<file path="src/rtl/instr_fetch.sv">
// Instruction fetch initiator: owns the PC and drives the registered
// instruction memory port. It pairs each returned word with its address and
// presents the pair to decode over valid/ready. A redirect squashes the word
// currently presented. A misaligned redirect target parks the block in a
// sticky fault state that only reset can clear.
//
//   state | meaning
//   ------+-----------------------------------------------------------------
//   BOOT  | first cycle after reset; memory is capturing resetVector
//   RUN   | streaming; pc_q is the address whose word is on imem_instr now
//   FAULT | misaligned redirect seen; pc_q holds the faulting target
module instr_fetch #(
   parameter int                  addrWidth   = 32,
   parameter int                  instrWidth  = 32,
   parameter logic [addrWidth-1:0] resetVector = 32'h8000_0000
) (
   input  logic                  clock,
   input  logic                  resetn,
   output logic [addrWidth-1:0]  imem_addr,
   input  logic [instrWidth-1:0] imem_instr,
   input  logic                  redirect_valid,
   input  logic [addrWidth-1:0]  redirect_pc,
   output logic                  out_valid,
   input  logic                  out_ready,
   output logic [addrWidth-1:0]  out_pc,
   output logic [instrWidth-1:0] out_instr,
   output logic                  out_fault
);

   typedef enum logic [1:0] {
      BOOT  = 2'd0,
      RUN   = 2'd1,
      FAULT = 2'd2
   } state_t;

   state_t               state;
   logic [addrWidth-1:0] pc_q;
   logic                 vld_q;
   logic                 fire;
   logic                 misaligned;

   assign misaligned = (redirect_pc[1:0] != 2'b00);

   // Output and next-address selection. While decode stalls, the current
   // address is re-read so the presented word stays stable.
   always_comb begin
      out_valid = 1'b0;
      out_fault = 1'b0;
      out_pc    = pc_q;
      out_instr = imem_instr;
      imem_addr = pc_q;
      fire      = 1'b0;
      case (state)
         RUN: begin
            out_valid = vld_q & ~redirect_valid;
            fire      = out_valid & out_ready;
            if (redirect_valid)
               imem_addr = redirect_pc;
            else if (fire)
               imem_addr = pc_q + addrWidth'(4);
            else
               imem_addr = pc_q;
         end
         FAULT: begin
            out_fault = 1'b1;
         end
         default: begin
            imem_addr = pc_q;
         end
      endcase
   end

   // State, PC and valid tracking. pc_q follows whatever address the memory
   // captured at this edge.
   always_ff @(posedge clock or negedge resetn) begin
      if (!resetn) begin
         state <= BOOT;
         pc_q  <= resetVector;
         vld_q <= 1'b0;
      end else begin
         case (state)
            BOOT: begin
               state <= RUN;
               vld_q <= 1'b1;
            end
            RUN: begin
               pc_q  <= imem_addr;
               vld_q <= 1'b1;
               if (redirect_valid && misaligned) begin
                  state <= FAULT;
                  vld_q <= 1'b0;
               end
            end
            FAULT: begin
               state <= FAULT;
            end
            default: begin
               state <= BOOT;
               vld_q <= 1'b0;
            end
         endcase
      end
   end

endmodule

</file>
<file path="config.mk">
export PLATFORM = ihp-sg13g2
export DESIGN_NAME = instr_fetch
export DESIGN_NICKNAME = d
export VERILOG_FILES = /design/src/rtl/instr_fetch.sv
export SDC_FILE = /design/constraint.sdc
export NUM_CORES = 1
export LEC_CHECK = 0
export BUFFER_PORTS_ARGS = -buffer_cell sg13g2_buf_2
export CAP_MARGIN = 20
export CORE_ASPECT_RATIO = 1.4
export CORE_MARGIN = 30
export CORE_UTILIZATION = 40
export DETAILED_ROUTE_END_ITERATION = 10
export PLACE_DENSITY = 0.74
export SYNTH_ARGS = -nofsm -noshare
export SYNTH_HDL_FRONTEND = slang
export SYNTH_SLANG_ARGS = --single-unit
</file>
<file path="constraint.sdc">
create_clock -name clock -period 2.3 [get_ports clock]
set_clock_uncertainty 0.2 [all_clocks]
set_input_delay 0.345 -clock clock [delete_from_list [all_inputs] [get_ports clock]]
set_output_delay 0.345 -clock clock [all_outputs]
set_load 0.1 [all_outputs]
</file>
Word-level counts from Yosys, hierarchy flattened
Cells that the tools add are included.

Flip-flop bits (word level): 35. Bits of input ports: 68. Output and inout bits: 98. Logic and storage cells: 22.

Add/sub/neg operators: 1. Equality and inequality tests: 3. Multiplexer cells: 9. Bitwise logic cells: 3. Reductions and logical operators: 3.

Operators with widths (count): $mux 32 (3); $add 32x3->32 const B (1); $pmux 2 s3 (1); $mux 1 (3); $pmux 1 s3 (1); $and 1x1->1 (2); $eq 2x1->1 const B (1); $eq 2x2->1 const B (1); $logic_not 2->1 (1); $mux 2 (1); $ne 2x2->1 const B (1); $reduce_bool 2->1 (1); $logic_and 1x1->1 (1); $not 1->1 (1).

Logic depth before layout (Yosys ltp)
Gate-level depths: netlist of the first run.

Word-level depth: 6. Depth in mapped cells: 7.

Worst setup path before layout of the first run
Ideal clock, no wire load.

Path kind: register -> output. Start point: register pc_q[5], in the netlist out_pc[5]. End point: output port imem_addr[26]. Arrival time: 2654 ps. Required time: 1755 ps. Path slack: -899 ps. Cell stages (with the launch flop): 6. Path buffers: 0. Path through: dfrbpq_1 > nand4_1 > nor4_2 > and4_1 > nor3_1 > nor4_1.

Cells in the longest elaborated chain, start to end: 4.

Ends and longest elaborated chain: from (decl) (RTL line 37) `logic [addrWidth-1:0] pc_q;`; from (signal assigned) (RTL line 78) `pc_q <= resetVector;`; from (signal assigned) (RTL line 87) `pc_q <= imem_addr;`; $add 32x3->32 (RTL line 60) `imem_addr = pc_q + addrWidth'(4);`; $mux 32 (RTL line 59) `else if (fire)`; $mux 32 (RTL line 57) `if (redirect_valid)`; $mux 32 (RTL line 53) `case (state)`; to (decl) (RTL line 19) `output logic [addrWidth-1:0] imem_addr,`.

Every way passes these cells.

Worst setup path in the final report of the first run
Start point: register pc_q[2], in the netlist out_pc[2]. End point: output port imem_addr[19].

The elaborated chain is that of the path after synthesis.

==> results of run 1 <==
-- kinds of logic after synthesis --
family | count (synthesis)
buffers and inverters | 67
AO/OA/AOI/OAI | 77
XOR/XNOR | 1
multiplexers | 11
AND/OR/NAND/NOR | 141
flip-flops | 35
-- area by class of cell --
type                            instances  area (um2)
Multi-Input combinational cell        230        2448
Sequential cell                        35        1755
Fill cell                             596        4333
Clock inverter                          5       27.22
Timing Repair Buffer                  163        2462
Clock buffer                           11       145.2
Inverter                               16       87.09
-- path summary, 6_finish.rpt --
| path | from | endpoint | slack (ns) | cells past startpoint |
|---|---|---|---|---|
| max | out_pc[2]$_DFFE_PN0P_ | imem_addr[19] | 0.06 | 8 |
| min | redirect_pc[3] | out_pc[3]$_DFFE_PN0P_ | 0.1 | 3 |
| max reg2reg | vld_q$_DFFE_PN0N_ | out_pc[31]$_DFFE_PN1P_ | 0.65 | 8 |
| min reg2reg | state[1]$_DFFE_PN0P_ | state[0]$_DFFE_PN0P_ | 0.12 | 1 |
| max in group asynchronous | resetn | out_pc[24]$_DFFE_PN0P_ | 1.29 | 3 |
| min in group asynchronous | resetn | out_pc[21]$_DFFE_PN0P_ | 0.13 | 1 |
-- flip-flops by register name, summed over array words and instances, names as in the netlist --
name,flops
state,2
vld_q,1
out_pc,32
-- critical path: cells and delay by family, from the launching register on --
kind                   cells  cell delay, ns
and+or+nand+nor            3            0.54
buffers and inverters      3            0.36
muxes                      1            0.21
DFF                        1            0.20
AOI/OAI and AO/OA          1            0.15
-- routing by layer --
metal,wire length [um],track usage (%)
Metal2,7419,17.59
Metal3,6093,10.13
Metal4,815,0.2981
Metal5,8,0
-- layout by cell type, fill, tap and decap left out, types with 2 or more instances in the layout --
cell and instances:
a21o_1 4, a21oi_1 10, a21oi_2 4, a221oi_1 14, a22oi_1 14, and2_1 6
and3_1 4, and4_1 4, buf_1 51, buf_16 29, buf_2 83, buf_4 10
dfrbpq_1 13, dfrbpq_2 22, inv_1 21, mux2_1 11, nand2_1 16, nand3_1 19
nand3b_1 2, nand4_1 15, nor2_1 29, nor2b_1 6, nor2b_2 2, nor3_1 11
nor3_2 2, nor4_1 6, nor4_2 4, o21ai_1 31, or2_1 4, or4_1 4
-- where the power goes --
| part | total [uW] | switching [uW] | internal [uW] |
|---|---|---|---|
| combinational | 5000 | 3200 | 1800 |
| sequential | 1510 | 237 | 1270 |
| clock | 316 | 157 | 160 |
-- metrics by stage --
| step | util [%] | total power (uW) |
|---|---|---|
| after floorplan | - | 4533 |
| after global placement | 57.90 | 6379 |
| after detailed placement | 57.90 | 6447 |
| after CTS | 59.70 | 6768 |
| after global routing | 61.51 | 7086 |
| final | 61.51 | 6827 |
-- repair_timing --
action,4_1_cts,5_1_grt
gates cloned,0,0
hold buffers,0,0
setup buffers,4,24
setup endpoints to repair,6,16
pin swaps,3,16
resized for setup,0,13
==> results.ini, run 1 <==
[clocking]
cts-root-buf=buf_4
cts.path.max_buffers=2
clock_latency_ns=0.23
h-tree-depth=3
cts_tree=built
clkSinkCount=35
clkTransAtPathRegs_ns=0.04
cts_buffers=9

[job]
drv_cap=0

[timing]
slew_violations=0
grt_setup_unrepaired=true
clock.fmax_mhz=445.9
tns_ns=0
worst_slew_pin_slew_ns=0.3296
setup_viol=0
min_period_ns=2.242
fin_crit_sh_pct=97.50
slew_headroom_pct=86.85
setup_ws_ns=0.05754
drv_fanout=0
hold_violations=0
hold_slack_ns=0.09840

[die]
core_area_um2=11260
dieArea_um2=28160
fp.dieH_um=186.9
num_rows=33
taps=0
ios=166
start_util_pct=40.88
chipWidth_um=150.6

[synthesis]
synth_comb_area_leader=simple AND/OR/NAND/NOR gates
syn_area_um2=4601
synth_compound_area_share_pct=17.70
muxShareOfSynthArea_pct=4.338
ys_ff_latch=35
yosysTopAreaCellShare_pct=37.27
ys_warn_count=1
ys_seq_area_share_pct=37.27
synth.most_common_cell=buf_1
synth_xor_xnor_area_share_pct=0.3155
synthFlopType=dfrbpq_1
synth_common_cells=buf_1 (44), dfrbpq_1 (35), o21ai_1 (31)
synth_nets=400
postSynthAreaPerCell_um2=13.86
synth_cells=332
synth_top_area_cell=dfrbpq_1
ys_types=30
synthTopCellsByArea=dfrbpq_1 (37%), buf_1 (6.9%), o21ai_1 (6.1%)
synth-simple-area-share_pct=29.18

[routing]
viasPerCell=6.493
antenna_left=0
drt_iter0_markers=214
routed_wirelength_mm=14.34
wl_per_cell_um=31.17
vias=2987
drc=0
first_pass_iters=4

[placement]
routabilityCongestion=0.5691
place_area_um2=6517
io_buffers=101
hpwl_mm=11.51
place_ws_ns=0.04183
place_inst=417

[finish]
layout-drive-gt1-share_pct=35.22
n_antenna_cell=0
instances_no_fill=460
synthToLayoutAreaGrowth_pct=50.47
final_nets=523
stdcell_area_um2=6924

[setup_path]
arrival_ns=1.70
crit_required_ns=1.75
path_class=reg2out
slowest_stage=or4_1
worst_path_most_repeated_cell=buf_2
critical_path.max_fanout=6
endpoint_kind=primary output
cpPeakStageDelay_ns=0.22
path_cells=nand4_1 > buf_2 > or4_1 > nor2b_2 > mux2_1 > a221oi_1 > buf_2 > buf_16
start_kind=register

[power]
ir_drop_uv=14210
powerDensity_nw_per_um2=986.0
leakage_uw=0.3336

[global_routing]
grt_use_total_pct=6.783
gr-total-overflow=0
grt_start_max_net_pins=9
grt_pass1_vias=2888
antenna_found_initial=0
grt_pass1_wl_mm=20.60

[run_status]
status=finished clean

[hold_path]
hold_path_class=in2reg

Power figures use the tool's default switching activity.
==> run 2: changes to the inputs <==
--- a/config.mk
+++ b/config.mk
@@ -11,6 +11,7 @@
 export CORE_MARGIN = 30
 export CORE_UTILIZATION = 40
 export DETAILED_ROUTE_END_ITERATION = 10
+export HOLD_SLACK_MARGIN = 0.15
 export PLACE_DENSITY = 0.74
 export SYNTH_ARGS = -nofsm -noshare
 export SYNTH_HDL_FRONTEND = slang
==> run 2 against run 1 <==
Compared with the run above:
- worst setup slack better by 0.0028 ns
- global-route usage is 0.27 points higher
- worst hold slack better by 0.065 ns
- combinational power grew 1%
- via count grew 4.5%
- total power is 1.2% higher
- first-iteration DRC count decreased by 7.5%
- clock-buffer cell count unchanged
- sequential share of layout area decreased by 1.4 points
- cell area grew 5.8%
- non-clock buffer count grew 23
- critical path type unchanged
==> results.ini, run 2 (synthesis gave the netlist of run 1 again) <==
[routing]
viasPerCell=6.462  ; -0.49%
routed_wirelength_mm=14.90  ; +3.9%
first_pass_iters=4  ; unchanged
wl_per_cell_um=30.85  ; -1.0%
drt_iter0_markers=198  ; -7.5%
drc=0  ; unchanged
vias=3121  ; +4.5%
antenna_left=0  ; unchanged

[clocking]
clkSinkCount=35  ; unchanged
cts_tree=built
cts_buffers=9  ; unchanged
cts.path.max_buffers=2  ; unchanged
cts-root-buf=buf_4
h-tree-depth=3  ; unchanged
clkTransAtPathRegs_ns=0.04  ; about the same
clock_latency_ns=0.23  ; about the same

[placement]
hpwl_mm=11.51  ; unchanged
routabilityCongestion=0.5691  ; unchanged
io_buffers=101  ; unchanged
place_ws_ns=0.04183  ; unchanged

[global_routing]
grt_use_total_pct=7.055  ; +0.27 points
antenna_found_initial=0  ; unchanged
grt_start_max_net_pins=9  ; unchanged
grt_pass1_vias=3029  ; +4.9%
grt_pass1_wl_mm=21.50  ; +4.4%
gr-total-overflow=0  ; unchanged

[power]
leakage_uw=0.3183  ; -4.6%
ir_drop_uv=13740  ; -3.3%
finalPower_uw=6909  ; +1.2%
powerDensity_nw_per_um2=943.5  ; -4.3%

[timing]
setup_ws_ns=0.06033  ; +0.002790 ns
fin_crit_sh_pct=97.38  ; -0.12 points
min_period_ns=2.240  ; -0.002790 ns
setup_viol=0  ; unchanged
slew_violations=0  ; unchanged
hold_violations=0  ; unchanged
grt_setup_unrepaired=true
drv_fanout=0  ; unchanged
worst_slew_pin_slew_ns=0.3453  ; +0.01568 ns
slew_headroom_pct=86.23  ; -0.63 points
clock.fmax_mhz=446.5  ; +0.12%

[die]
dieArea_um2=28160  ; unchanged
chipWidth_um=150.6  ; unchanged
num_rows=33  ; unchanged
start_util_pct=40.88  ; unchanged
ios=166  ; unchanged
taps=0  ; unchanged
core_area_um2=11260  ; unchanged
fp.dieH_um=186.9  ; unchanged

[setup_path]
crit_required_ns=1.75  ; about the same
path_class=reg2out
endpoint_kind=primary output
start_kind=register
critical_path.max_fanout=6  ; unchanged
arrival_ns=1.69  ; about the same
r2r_setup_slack_ns=0.69  ; +0.04 ns
reg2reg_depth=7  ; -1

[finish]
layout_commonest_cell=buf_2
postLayoutCoreUtil_pct=65.05  ; +3.5 points
num-fill-cells=567  ; -4.9%
largest_reg_flops=32  ; unchanged
layout-drive-gt1-share_pct=33.33  ; -1.9 points
n_antenna_cell=0  ; unchanged
final_cell_mix=buf_2 (83), buf_1 (48), o21ai_1 (31), nor2_1 (29), buf_16 (29)
final_nets=546  ; +4.4%
synthToLayoutAreaGrowth_pct=59.15

[run_status]
status=finished clean

[hold_path]
hold_path_class=reg2reg
hold-path-cell-count=2  ; -1

[job]
drv_cap=0  ; unchanged

## run 2: cell count changes in the layout (fill, tap and decap cells not counted)
cell,before,now
buf_1,51,48
dlygate4sd3_1,0,26
nand2_1,16,17
nand2_2,1,0
## run 2: path summary, 6_finish.rpt
kind / startpoint / to
worst max-delay path: out_pc[3]$_DFFE_PN0P_ / imem_addr[20]
worst min-delay path: out_pc[27]$_DFFE_PN0P_ / out_pc[27]$_DFFE_PN0P_
worst max register to register: out_pc[3]$_DFFE_PN0P_ / out_pc[31]$_DFFE_PN1P_
worst min register to register: out_pc[27]$_DFFE_PN0P_ / out_pc[27]$_DFFE_PN0P_
max in group asynchronous: resetn / out_pc[24]$_DFFE_PN0P_
min in group asynchronous: resetn / out_pc[21]$_DFFE_PN0P_
## run 2: layer usage
| layer | GRT usage (%) | routed length [um] |
|---|---|---|
| Metal2 | 18.66 | 7844 |
| Metal3 | 10.26 | 6352 |
| Metal4 | 0.2981 | 703 |
| Metal5 | 0 | 0 |
## run 2: what timing repair did
item                                    CTS  global route
endpoints found under the setup margin    6            18
gates cloned                              0             0
hold endpoints to repair                 25             0
setup buffers                             4            22
resized for setup                         0            12
pin swaps                                 3            14
hold buffers                             26             0
## run 2: through the flow
stage                     hold WS [ns]  area (um2)  cells  setup TNS, ns
final                           0.1631        7323    483              0
after global routing            0.1591        7323    483        -0.3332
after CTS                       0.1544        7145    463              0
after detailed placement        0.1048        6517    417              0
after global placement         0.09045        6517    417              0
after floorplan                0.07471        4725    332         -2.652
## run 2: where the power goes
| group | switching [uW] | total, uW | internal (uW) |
|---|---|---|---|
| Combinational | 3210 | 5070 | 1860 |
| Sequential | 251 | 1520 | 1270 |
| Clock | 156 | 316 | 160 |
| Total | 3620 | 6910 | 3290 |
## run 2: critical path: stages, from the launching register on
cell,delay (ns)
dfrbpq_2,0.22
nand4_1,0.18
buf_1,0.12
or4_1,0.22
nor2b_2,0.14
nand2_1,0.10
a221oi_1,0.31
buf_16,0.17
## run 2: area by class of cell
type	instances	area [um2]	share of cell area, %
clock buffer	11	145.2	1.982
multi-input combinational	230	2444	33.37
clock inverter	5	27.22	0.3717
sequential	35	1755	23.96
timing repair buffer	186	2865	39.12
inverter	16	87.09	1.189
==> run 3: changes to the inputs <==
--- a/config.mk
+++ b/config.mk
@@ -12,7 +12,7 @@
 export CORE_UTILIZATION = 40
 export DETAILED_ROUTE_END_ITERATION = 10
 export HOLD_SLACK_MARGIN = 0.15
-export PLACE_DENSITY = 0.74
+export PLACE_DENSITY = 0.77
 export SYNTH_ARGS = -nofsm -noshare
 export SYNTH_HDL_FRONTEND = slang
 export SYNTH_SLANG_ARGS = --single-unit
==> constraint.sdc (replaced) <==
create_clock -name clock -period 1.83 [get_ports clock]
set_clock_uncertainty 0.2 [all_clocks]
set_input_delay 0.2745 -clock clock [delete_from_list [all_inputs] [get_ports clock]]
set_output_delay 0.2745 -clock clock [all_outputs]
set_load 0.1 [all_outputs]
==> run 3 against run 2 <==
Compared with the run above:
- the run now ends with setup timing unresolved
- critical endpoint is now imem_addr[19]
- cell area rose by 19%
- global-route usage is 1.6 points higher
- via count up 32%
- flip-flop and latch count is the same
- largest cell class unchanged
- critical path depth up 1
- non-clock buffer count is 113 higher
- highest routed layer is now Metal5
==> results.ini, run 3 (synthesis gave the netlist of run 1 again) <==
[timing]
worst_slew_pin_slew_ns=0.3464  ; +0.001153 ns
hold_violations=0  ; unchanged
slew_headroom_pct=86.18  ; about the same
grt_setup_unrepaired=true
fin_crit_sh_pct=125.1
slew_violations=0  ; unchanged
min_period_ns=2.290
setup_viol=29  ; +29
clock.fmax_mhz=436.7
setup_ws_ns=-0.4601  ; -0.5204 ns
drv_fanout=0  ; unchanged
hold_slack_ns=0.1540  ; -0.009149 ns
tns_ns=-9.260  ; -9.260 ns

[clocking]
cts_tree=built
h-tree-depth=3  ; unchanged
cts-root-buf=buf_4
clkTransAtPathRegs_ns=0.05  ; about the same
clkSinkCount=35  ; unchanged
cts.path.max_buffers=2  ; unchanged
clock_latency_ns=0.25  ; +0.02 ns
cts_buffers=9  ; unchanged

[setup_path]
critical_path.max_fanout=4  ; -2
path_class=reg2out
start_kind=register
arrival_ns=1.82  ; +0.13 ns
crit_required_ns=1.36  ; -0.39 ns
endpoint_kind=primary output

[routing]
drc=0  ; unchanged
first_pass_iters=4  ; unchanged
drt_iter0_markers=357  ; +80%
antenna_left=0  ; unchanged
routed_wirelength_mm=20.45  ; +37%
wl_per_cell_um=34.32  ; +11%
vias=4135  ; +32%
viasPerCell=6.938  ; +7.4%

[die]
dieArea_um2=28160  ; unchanged
ios=166  ; unchanged
num_rows=33  ; unchanged
start_util_pct=40.88  ; unchanged
core_area_um2=11260  ; unchanged
taps=0  ; unchanged
chipWidth_um=150.6  ; unchanged
fp.dieH_um=186.9  ; unchanged

[finish]
largest_reg_flops=32  ; unchanged
n_antenna_cell=0  ; unchanged
final_cell_mix=buf_1 (115), buf_2 (101), dlygate4sd3_1 (36), buf_16 (34), o21ai_1 (31)
layout_commonest_cell=buf_1
layout-drive-gt1-share_pct=35.23  ; +1.9 points
final_nets=659  ; +21%
synthToLayoutAreaGrowth_pct=89.24

[run_status]
violations=setup timing
status=complete, but fails checks

[global_routing]
grt_pass1_wl_mm=26.32  ; +22%
grt_start_max_net_pins=9  ; unchanged
grt_pass1_vias=3670  ; +21%
grt_use_total_pct=8.638  ; +1.6 points
antenna_found_initial=0  ; unchanged
gr-total-overflow=0  ; unchanged

[job]
drv_cap=0  ; unchanged

[placement]
routabilityCongestion=0.5359  ; -5.8%
io_buffers=101  ; unchanged
hpwl_mm=12.38  ; +7.6%

[power]
powerDensity_nw_per_um2=1099  ; +17%
ir_drop_uv=10010  ; -27%
leakage_uw=0.2777  ; -13%

[hold_path]
hold_path_class=reg2reg

[run 3: report_power, final]
part	total, uW	internal [uW]	switching (uW)
combinational	7310	2810	4500
sequential	1840	1590	243
clock	424	201	223
[run 3: cell type report]
cell class / count / area (um2)
Sequential cell: 35 / 1756
Inverter: 16 / 87.09
Fill cell: 384 / 2549
Clock inverter: 5 / 27.22
Multi-Input combinational cell: 230 / 2517
Timing Repair Buffer: 299 / 4175
Clock buffer: 11 / 145.2
[run 3: stage by stage]
| stage | util (%) | std cells | setup slack [ns] | instance area, um2 | power [uW] |
|---|---|---|---|---|---|
| 6_report | 77.35 | 596 | -0.4601 | 8707 | 9571 |
| 5_1_grt | 77.35 | 596 | -0.5311 | 8707 | 9845 |
| 4_1_cts | 75.05 | 577 | -0.3290 | 8448 | 9234 |
| 3_5_place_dp | 65.41 | 498 | -0.2140 | 7363 | 8650 |
| 3_3_place_gp | 65.41 | 498 | -0.1327 | 7363 | 8536 |
| 2_1_floorplan | - | 332 | -0.7603 | 4770 | 5712 |
[run 3: critical path, cell delays in order, from the launching register on]
cell      delay, ns
dfrbpq_2       0.20
nand4_1        0.20
buf_1          0.14
or4_1          0.25
nor2b_2        0.15
mux2_1         0.22
a221oi_1       0.17
buf_2          0.14
buf_16         0.09
[run 3: path summary, 6_finish.rpt]
path | start | to | slack [ns] | depth (start not counted)
max in group asynchronous | resetn | out_pc[17]$_DFFE_PN0P_ | 0.47 | 4
worst min register to register | out_pc[0]$_DFFE_PN0P_ | out_pc[0]$_DFFE_PN0P_ | 0.15 | 1
worst max register to register | out_pc[7]$_DFFE_PN0P_ | out_pc[15]$_DFFE_PN0P_ | 0 | 12
worst min-delay path | out_pc[0]$_DFFE_PN0P_ | out_pc[0]$_DFFE_PN0P_ | 0.15 | 1
min in group asynchronous | resetn | state[0]$_DFFE_PN0P_ | 0.43 | 2
worst max-delay path | out_pc[2]$_DFFE_PN0P_ | imem_addr[19] | -0.46 | 8
[run 3: what timing repair did]
action	in CTS	in global routing
endpoints found under the hold margin	35	0
endpoints found under the setup margin	29	34
setup buffers	27	23
hold buffers	36	0
resized for setup	22	22
pin swaps	34	35
[run 3: layer usage]
layer / vias up / wire, um / track usage (%)
Metal4: 14 / 2630 / 1.308
Metal5: - / 77 / 0
Metal2: 1986 / 10260 / 24.03
Metal3: 398 / 7488 / 10.92
Metal1: 1737 / - / -
